$ cat config.mk
export PLATFORM = ihp-sg13g2
export DESIGN_NAME = ahb_arbiter
export DESIGN_NICKNAME = d
export VERILOG_FILES = /design/src/rtl/ahb_arbiter.sv
export SDC_FILE = /design/constraint.sdc
export NUM_CORES = 1
export LEC_CHECK = 0
export ABC_AREA = 0
export BUFFER_PORTS_ARGS = -buffer_cell sg13g2_buf_2
export CORE_MARGIN = 20
export CORE_UTILIZATION = 37
export DETAILED_ROUTE_END_ITERATION = 10
export PLACE_DENSITY = 0.89
export SLEW_MARGIN = 15
export SYNTH_ARGS = -nofsm -noshare
export SYNTH_HDL_FRONTEND = slang
export SYNTH_SLANG_ARGS = --single-unit
$ cat constraint.sdc
create_clock -name HCLK -period 1.75 [get_ports HCLK]
set_input_delay 0.175 -clock HCLK [delete_from_list [all_inputs] [get_ports HCLK]]
set_output_delay 0.175 -clock HCLK [all_outputs]
set_load 0.05 [all_outputs]
$ cat src/rtl/ahb_arbiter.sv
// ahb_arbiter: two-master AHB arbiter; HCLK/HRESETn (sync, active-low), HREADY, per-master hbusreq/haddr/htrans/hwdata in; HGRANT0/1, HMASTER, muxed HADDR/HTRANS/HWDATA out; tenure-limited hand-over, parks on master 0
module ahb_arbiter #(
  parameter int ADDRWIDTH   = 32,
  parameter int DATAWIDTH   = 32,
  parameter int Trans_Width = 2,
  parameter int MAXHOLD     = 8
) (
  input  logic                   HCLK,
  input  logic                   HRESETn,
  input  logic                   HREADY,
  input  logic                   m0_hbusreq,
  input  logic                   m1_hbusreq,
  input  logic [ADDRWIDTH-1:0]   m0_haddr,
  input  logic [ADDRWIDTH-1:0]   m1_haddr,
  input  logic [Trans_Width-1:0] m0_htrans,
  input  logic [Trans_Width-1:0] m1_htrans,
  input  logic [DATAWIDTH-1:0]   m0_hwdata,
  input  logic [DATAWIDTH-1:0]   m1_hwdata,
  output logic                   HGRANT0,
  output logic                   HGRANT1,
  output logic                   HMASTER,
  output logic [ADDRWIDTH-1:0]   HADDR,
  output logic [Trans_Width-1:0] HTRANS,
  output logic [DATAWIDTH-1:0]   HWDATA
);
  typedef enum logic {OWN0, OWN1} state_t;
  localparam logic [7:0] HOLD = 8'(MAXHOLD);
  localparam logic [Trans_Width-1:0] BUSY = Trans_Width'(1);
  localparam logic [Trans_Width-1:0] NONSEQ = Trans_Width'(2);
  localparam logic [Trans_Width-1:0] SEQ = Trans_Width'(3);
  state_t state, state_nx;
  logic dmaster, own_req, oth_req, arb, acc;
  logic [7:0] tenure;
  assign HMASTER = state == OWN1;
  assign HGRANT0 = !HMASTER;
  assign HGRANT1 = HMASTER;
  assign HADDR = HMASTER ? m1_haddr : m0_haddr;
  assign HTRANS = HMASTER ? m1_htrans : m0_htrans;
  assign HWDATA = dmaster ? m1_hwdata : m0_hwdata;
  assign own_req = HMASTER ? m1_hbusreq : m0_hbusreq;
  assign oth_req = HMASTER ? m0_hbusreq : m1_hbusreq;
  assign arb = HREADY && HTRANS != BUSY;
  assign acc = HREADY && (HTRANS == NONSEQ || HTRANS == SEQ);
  always_comb begin
    state_nx = state;
    if (arb && !own_req && !oth_req) state_nx = OWN0;
    else if (arb && oth_req && (!own_req || tenure == HOLD)) state_nx = HMASTER ? OWN0 : OWN1;
  end
  always_ff @(posedge HCLK) begin
    if (!HRESETn) begin
      state <= OWN0;
      dmaster <= 1'b0;
      tenure <= '0;
    end else begin
      state <= state_nx;
      if (HREADY) dmaster <= HMASTER;
      if (state_nx != state || !own_req) tenure <= '0;
      else if (acc && tenure != HOLD) tenure <= tenure + 8'd1;
    end
  end
endmodule

==> impl_metrics.toml, run 1 <==
[run_status]
status = "complete, no violations"

[synth]
postSynthCellCount = 142
ys_ff_latch = 10
ys_types = 22
yosysSeqAreaShare = 0.2100
synth_area_um2 = 2333
syn_avg_cell_area_um2 = 16.43
yosysWarnings = 1
ys.flop_type = "dfrbpq_1"

[clock_network]
root_buffer = "buf_4"
htreeDepth = 1
clock-sinks = 10
cts.hold.buffers_added = 0
cts_tree = "done"
cts_setup_buffers = 0
numCtsBuffers = 3
cts_resized = 0
cts_buffer_depth = 2
clock_latency_ns = 0.17
cts.clk_slew.worst_paths_ns = 0.04

[sta]
relSlewSlack = 0.8461
setup_ws_ns = 0.3740
setup_viol = 0
fmax_mhz = 726.8
rsz0062_at_grt = "no"
layout_min_cycle_time_ns = 1.376
skew_ns = 0.001519
drv_slew = 0
hold_viol = 0
post-route-period-util = 0.7863
holdWs_ns = 0.1960
tightest_slew_ns = 0.3858
fin_tns_setup_ns = 0
drv_fanout = 0

[worst_hold_path]
hold_path_class = "input port to flop"

[floorplanning]
dieArea_um2 = 14260
num_rows = 20
core_region_area_um2 = 5988
taps = 0
initial_core_util = 0.3897
die-height_um = 119.4
fp.dieW_um = 119.4
ios = 206

[worst_setup_path]
worstPathArrival_ns = 1.20
r2r_slack_ns = 0.54
critical_path_class = "flop to output port"
cp_common_cell = "buf_1"
critPathRequiredTime_ns = 1.57
endpoint_kind = "output port"
worstPathCellList = "buf_1 -> buf_1 -> mux2_1 -> buf_2"
cp_max_fo = 8
cp_slowest_cell = "buf_1"
cp-start-kind = "flop"
slowest_delay_ns = 0.25

[finish]
drive_above_1_share = 0.5789
postLayoutCellArea_um2 = 4298
n_antenna_cell = 0
area_growth_pct = 84.21
fill_cells = 291
fin_cells = 361
fin_nets = 500
layout_common_cells = "205 x buf_2, 66 x mux2_1, 13 x buf_1"
final_common_cell = "buf_2"

[placement]
portBuffers = 205
dp.cells = 358
dp_worst_setup_slack_ns = 0.5637
place_congestion = 0.6320
placedInstanceArea_um2 = 4255
place.detailed.hpwl_um = 10160

[grt]
grt_overflow = 0
antenna_found_initial = 0
grt_pass1_vias = 1748
grtUsageTotal = 0.1002
grt_max_degree = 9
grt_pass1_wl_um = 14790

[routing]
routed_wl_um = 10960
avgRoutedWirePerCell_um = 30.35
drt-initial-drc-count = 75
drtPass1Iterations = 4
avgViaCountPerCell = 4.922
vias = 1777
drt.antenna.violating_nets = 0
drc_errors = 0

[pwr]
power.density_nw_per_um2 = 218.8
leakage_nw = 142.2
ir_drop_mv = 3.628

[run]
drv_cap = 0
-- layout make-up --
cell class	count	area, um^2	share of cell area
Timing Repair Buffer	218	1954	0.4546
Clock buffer	3	43.55	0.01013
Tie cell	10	72.58	0.01688
Inverter	3	16.33	0.003799
Multi-Input combinational cell	117	1722	0.4006
Sequential cell	10	489.9	0.1140
-- Yosys cell counts, types with 2 or more instances --
master,count,share of area
buf_1,4,0.012
nor2b_1,4,0.016
inv_1,3,0.0070
mux2_1,66,0.51
and4_1,2,0.012
buf_2,6,0.023
dfrbpq_1,10,0.21
a21oi_1,4,0.016
nand3_1,5,0.019
nor2_1,8,0.025
nand2_1,3,0.0093
nand4_1,5,0.023
and2_1,4,0.016
nand2b_1,4,0.016
xor2_1,7,0.044
-- stage by stage --
stage,power [W],util
after global routing,0.0009732,0.7179
after global placement,0.0008214,0.7106
after floorplan,0.0006245,-
after CTS,0.0009434,0.7179
after detailed placement,0.0008296,0.7106
final,0.0009405,0.7179
-- per-layer routing --
| metal | part of all wire | up-vias | routed length, um | global-route usage |
|---|---|---|---|---|
| Metal5 | 0 | - | 0 | 0 |
| Metal4 | 0.011 | 0 | 116 | 0 |
| Metal3 | 0.45 | 29 | 4914 | 0.1541 |
| Metal2 | 0.54 | 796 | 5926 | 0.2604 |
| Metal1 | - | 952 | - | - |
-- registers in the layout, summed over array words and instances (netlist names) --
signal / count
tenure: 8
dmaster: 1
HGRANT1: 1
-- critical path, delay by kind of cell (launching register included) --
| kind | cells | cell delay (ns) |
|---|---|---|
| buf+inv | 3 | 0.58 |
| mux | 1 | 0.22 |
| flops | 1 | 0.23 |
-- power breakdown --
group / total (W) / switching (W) / internal, W
Combinational: 0.000512 / 0.000299 / 0.000213
Clock: 0.000113 / 0.0000502 / 0.0000629
Sequential: 0.000315 / 0.00000275 / 0.000312
Total: 0.000941 / 0.000352 / 0.000589
-- final timing paths --
path / cells past startpoint / start / endpoint
worst min-delay path: 3 / HRESETn / dmaster
worst max register to register: 6 / HGRANT1 / tenure[6]
worst max-delay path: 4 / HGRANT1 / HADDR[6]
worst min register to register: 2 / tenure[7] / tenure[7]
-- kinds of logic (layout without fill, tap and decap cells) --
logic type,count (synthesis),count (layout),share of synthesized area
multiplexers,66,66,0.5132
AND/OR/NAND/NOR,36,36,0.1454
buffers and inverters,14,224,0.04899
flip-flops,10,10,0.2100
AO/OA/AOI/OAI,8,8,0.03575
XOR/XNOR,7,7,0.04355
other,1,10,0.003110
Note: power is estimated with default switching activity, not from simulation.
==> inputs of run 2 (changes only) <==
- CORE_UTILIZATION: 37 -> 34
- PLACE_DENSITY: 0.89 -> 0.83
- clock period: 1.75 -> 1.3 ns (I/O delays scaled with it)
==> run 2 against run 1 <==
Compared with the run above: critical path depth did not move; register-to-register slack worse by 0.28 ns; sequential share of layout area barely moved.
==> impl_metrics.toml, run 2 (same netlist as run 1, synthesis figures left out) <==
[pwr]
p_sw_w = 0.0004668
finalPower_w = 0.001260
ir_drop_mv = 3.306
leakage_nw = 167.4
p_sw_frac = 0.3704
power.density_nw_per_um2 = 292.9
p_comb_frac = 0.545
clockPowerShare = 0.118
power.internal_w = 0.0007935
p_seq_frac = 0.337

[floorplanning]
dieArea_um2 = 15090
core_region_area_um2 = 6554
taps = 0
fp.dieW_um = 122.8
die-height_um = 122.8
ios = 206
num_rows = 21
initial_core_util = 0.3560

[sta]
drv_fanout = 0
layout_min_cycle_time_ns = 1.171
drv_slew = 0
holdWs_ns = 0.1595
post-route-period-util = 0.9004
rsz0062_at_grt = "no"
relSlewSlack = 0.9143
tightest_slew_ns = 0.2148
hold_viol = 0
setup_ws_ns = 0.1295
setup_viol = 0
skew_ns = 0.0008758
fin_tns_setup_ns = 0
fmax_mhz = 854.3

[clock_network]
htreeDepth = 1
clock_latency_ns = 0.17
cts_setup_buffers = 0
cts.hold.buffers_added = 0
cts_buffer_depth = 2
cts_tree = "done"
cts.clk_slew.worst_paths_ns = 0.04
clock-sinks = 10
numCtsBuffers = 3
root_buffer = "buf_4"

[finish]
area_growth_pct = 84.45
layout_common_cells = "208 x buf_2, 66 x mux2_1, 10 x dfrbpq_1, 10 x tiehi, 10 x buf_1"
fin_nets = 500
drive_above_1_share = 0.5873
largest_reg_flops = 8
n_antenna_cell = 0
regMostFlops = "tenure"
final_common_cell = "buf_2"

[worst_setup_path]
critPathRequiredTime_ns = 1.17
cp-start-kind = "flop"
critical_path_class = "flop to output port"
cp_max_fo = 8
worstPathArrival_ns = 1.04
endpoint_kind = "output port"

[routing]
drt-initial-drc-count = 75
drt.antenna.violating_nets = 0
drc_errors = 0
avgViaCountPerCell = 4.756
vias = 1717
drtPass1Iterations = 4
avgRoutedWirePerCell_um = 29.96
routed_wl_um = 10820

[worst_hold_path]
hold_path_class = "input port to flop"

[grt]
grtUsageTotal = 0.09402
grt_overflow = 0
grt_pass1_vias = 1801
antenna_found_initial = 0
grt_max_degree = 9
grt_pass1_wl_um = 15010

[run_status]
status = "complete, no violations"

[placement]
portBuffers = 205
place_congestion = 0.7025
place.detailed.hpwl_um = 10160
dp_worst_setup_slack_ns = 0.1811

[run]
drv_cap = 0
## run 2: worst paths after layout
path / startpoint / end / slack (ns) / depth (start not counted)
max: HGRANT1 / HADDR[9] / 0.13 / 4
min: HRESETn / dmaster / 0.16 / 3
max reg2reg: HGRANT1 / HGRANT1 / 0.26 / 6
min reg2reg: tenure[7] / tenure[7] / 0.35 / 2
## run 2: worst max-delay path: stages (launching register included)
cell and delay [ns]:
dfrbpq_1 0.23, buf_2 0.15, buf_2 0.17, mux2_1 0.19, buf_2 0.14
## run 2: per-layer routing
layer / global-route usage / routed length, um
Metal5: 0 / 0
Metal3: 0.1493 / 4797
Metal4: 0.002163 / 79
Metal2: 0.2358 / 5939
## run 2: cell type report
type | instances | area [um^2]
sequential | 10 | 489.9
fill | 374 | 2250
multi-input combinational | 117 | 1722
tie | 10 | 72.58
timing repair buffer | 218 | 1960
clock buffer | 3 | 43.55
inverter | 3 | 16.33
## run 2: power groups by stage
stage	clock [W]	combinational [W]	sequential (W)
2_1_floorplan	0	0.000409	0.000431
3_3_place_gp	0	0.000677	0.000429
3_5_place_dp	0	0.000686	0.000429
4_1_cts	0.000156	0.000688	0.000424
5_1_grt	0.000166	0.000719	0.000425
6_report	0.000149	0.000687	0.000425
## run 2: what timing repair did
item / in CTS / in global routing
resized for setup: 1 / 2
endpoints found under the setup margin: 8 / 18
gates cloned: 0 / 0
endpoints found under the hold margin: 0 / 0
## run 2: metrics by stage
| stage | utilization | std cells | area [um^2] |
|---|---|---|---|
| 2_1_floorplan | - | 151 | 2399 |
| 3_3_place_gp | 0.6492 | 358 | 4255 |
| 3_5_place_dp | 0.6492 | 358 | 4255 |
| 4_1_cts | 0.6561 | 361 | 4300 |
| 5_1_grt | 0.6567 | 361 | 4304 |
| 6_report | 0.6567 | 361 | 4304 |
==> inputs of run 3 (changes only) <==
- CORE_ASPECT_RATIO: default -> 1.4
==> run 3 against run 2 <==
Compared with the run above: via count grew 5.6%; die area increased by 0.63%; first-iteration DRC count rose by 31%; clock-buffer cell count is the same; cell area up 0.84%; global-route usage about the same; critical path depth did not move; sequential power hardly changed; power up 0.12%; clock skew rose by 0.0034 ns; largest power group unchanged; highest routed layer unchanged.
==> impl_metrics.toml, run 3 (same netlist as run 1, synthesis figures left out) <==
[run_status]
status = "complete, no violations"

[worst_setup_path]
slowest_delay_ns = 0.25
critPathRequiredTime_ns = 1.17
cp-start-kind = "flop"
worstPathArrival_ns = 1.07
endpoint_kind = "output port"
worstPathCellList = "buf_1 -> buf_2 -> mux2_1 -> buf_2"
timing.rr.start = "HGRANT1"
critical_path_class = "flop to output port"
startpoint = "HGRANT1"
cp_max_fo = 8
cp_common_cell = "buf_2"
r2r-end = "tenure[0]"
cp_slowest_cell = "dfrbpq_1"
r2r_slack_ns = 0.18
reg2reg_depth = 6

[floorplanning]
taps = 0
fp.dieW_um = 110.0
dieArea_um2 = 15180
ios = 206
num_rows = 25
die-height_um = 138.0
core_region_area_um2 = 6577
initial_core_util = 0.3548

[pwr]
power.internal_w = 0.0007947
finalPower_w = 0.001262
ir_drop_mv = 3.297
p_sw_frac = 0.3701
p_sw_w = 0.0004671
p_comb_frac = 0.545
clockPowerShare = 0.118
power.density_nw_per_um2 = 290.8
p_seq_frac = 0.337
leakage_nw = 171.9

[finish]
regMostFlops = "tenure"
final_common_cell = "buf_2"
fin_nets = 503
fill_cells = 366
layout_common_cells = "207 x buf_2, 66 x mux2_1, 13 x buf_1"
area_growth_pct = 86.00
n_antenna_cell = 0
largest_reg_flops = 8
drive_above_1_share = 0.5824
final_core_util = 0.6599

[routing]
drt-initial-drc-count = 98
avgViaCountPerCell = 4.984
drtPass1Iterations = 4
wl_metal2_um = 6863
wl_metal4_um = 181
route.metal3.wl_um = 3747
drc_errors = 0
routed_wl_um = 10790
avgRoutedWirePerCell_um = 29.65
drt.antenna.violating_nets = 0
vias = 1814
top_layer = "Metal4"

[placement]
dp_worst_setup_slack_ns = 0.1982
portBuffers = 205
place_congestion = 0.6090
place.detailed.hpwl_um = 9966

[sta]
holdWs_ns = 0.1658
skew_ns = 0.004243
drv_slew = 0
fmax_mhz = 830.7
setup_ws_ns = 0.09614
drv_fanout = 0
hold_viol = 0
post-route-period-util = 0.9260
relSlewSlack = 0.9136
layout_min_cycle_time_ns = 1.204
setup_viol = 0
fin_tns_setup_ns = 0
rsz0062_at_grt = "no"
tightest_slew_ns = 0.2165

[grt]
grt_pass1_wl_um = 14890
grt_overflow = 0
grt_pass1_vias = 1807
grtUsageTotal = 0.09377
antenna_found_initial = 0
grt_max_degree = 9

[clock_network]
numCtsBuffers = 3
cts_tree = "done"
root_buffer = "buf_4"
cts.clk_slew.worst_paths_ns = 0.04
clock-sinks = 10
cts.hold.buffers_added = 0
htreeDepth = 1
clock_latency_ns = 0.17
cts_buffer_depth = 2

[worst_hold_path]
worstHoldStart = "HRESETn"
whs_endpoint = "dmaster"
whs_path_depth = 3
hold_path_class = "input port to flop"

[run]
drv_cap = 0
run 3: cell types whose count changed in the layout (fill, tap and decap cells not counted):
cell   previous run  this run
buf_8             0         1
buf_2           208       207
buf_1            10        13
run 3: routing by layer:
metal / GRT usage / vias to the layer above
Metal3: 0.1176 / 39
Metal1: - / 955
Metal4: 0 / 0
Metal5: 0 / -
Metal2: 0.2792 / 820
run 3: area by class of cell:
type | count | area, um^2 | area share
timing repair buffer | 221 | 1996 | 0.4599
tie | 10 | 72.58 | 0.01672
inverter | 3 | 16.33 | 0.003763
clock buffer | 3 | 43.55 | 0.01003
multi-input combinational | 117 | 1722 | 0.3967
sequential | 10 | 489.9 | 0.1129
run 3: timing repair:
action,CTS,global route
setup buffers,0,0
setup endpoints to repair,0,6
gates resized for setup,0,1
run 3: power by group through the flow:
stage	clock network (W)	logic, W	registers [W]
2_1_floorplan	0	0.000409	0.000431
3_3_place_gp	0	0.000679	0.000430
3_5_place_dp	0	0.000687	0.000430
4_1_cts	0.000155	0.000688	0.000425
5_1_grt	0.000165	0.000719	0.000425
6_report	0.000149	0.000687	0.000425
run 3: critical path, delay by kind of cell (launching register included):
kind | cells | cell delay, ns
buffers and inverters | 3 | 0.47
multiplexers | 1 | 0.18
flip-flops | 1 | 0.25
run 3: how the worst max path moves through the flow:
stage / endpoint / slack (ns)
floorplan: HADDR[10] / 0.15
global placement: HTRANS[0] / 0.25
detailed placement: tenure[0] / 0.20
CTS: HADDR[24] / 0.02
global route: HADDR[24] / 0.005
finish: HADDR[26] / 0.1
run 3: metrics by stage:
| stage | instances | cell area (um^2) |
|---|---|---|
| 6_report | 364 | 4340 |
| 5_1_grt | 364 | 4340 |
| 3_3_place_gp | 361 | 4295 |
| 4_1_cts | 364 | 4338 |
| 2_1_floorplan | 151 | 2399 |
| 3_5_place_dp | 361 | 4295 |
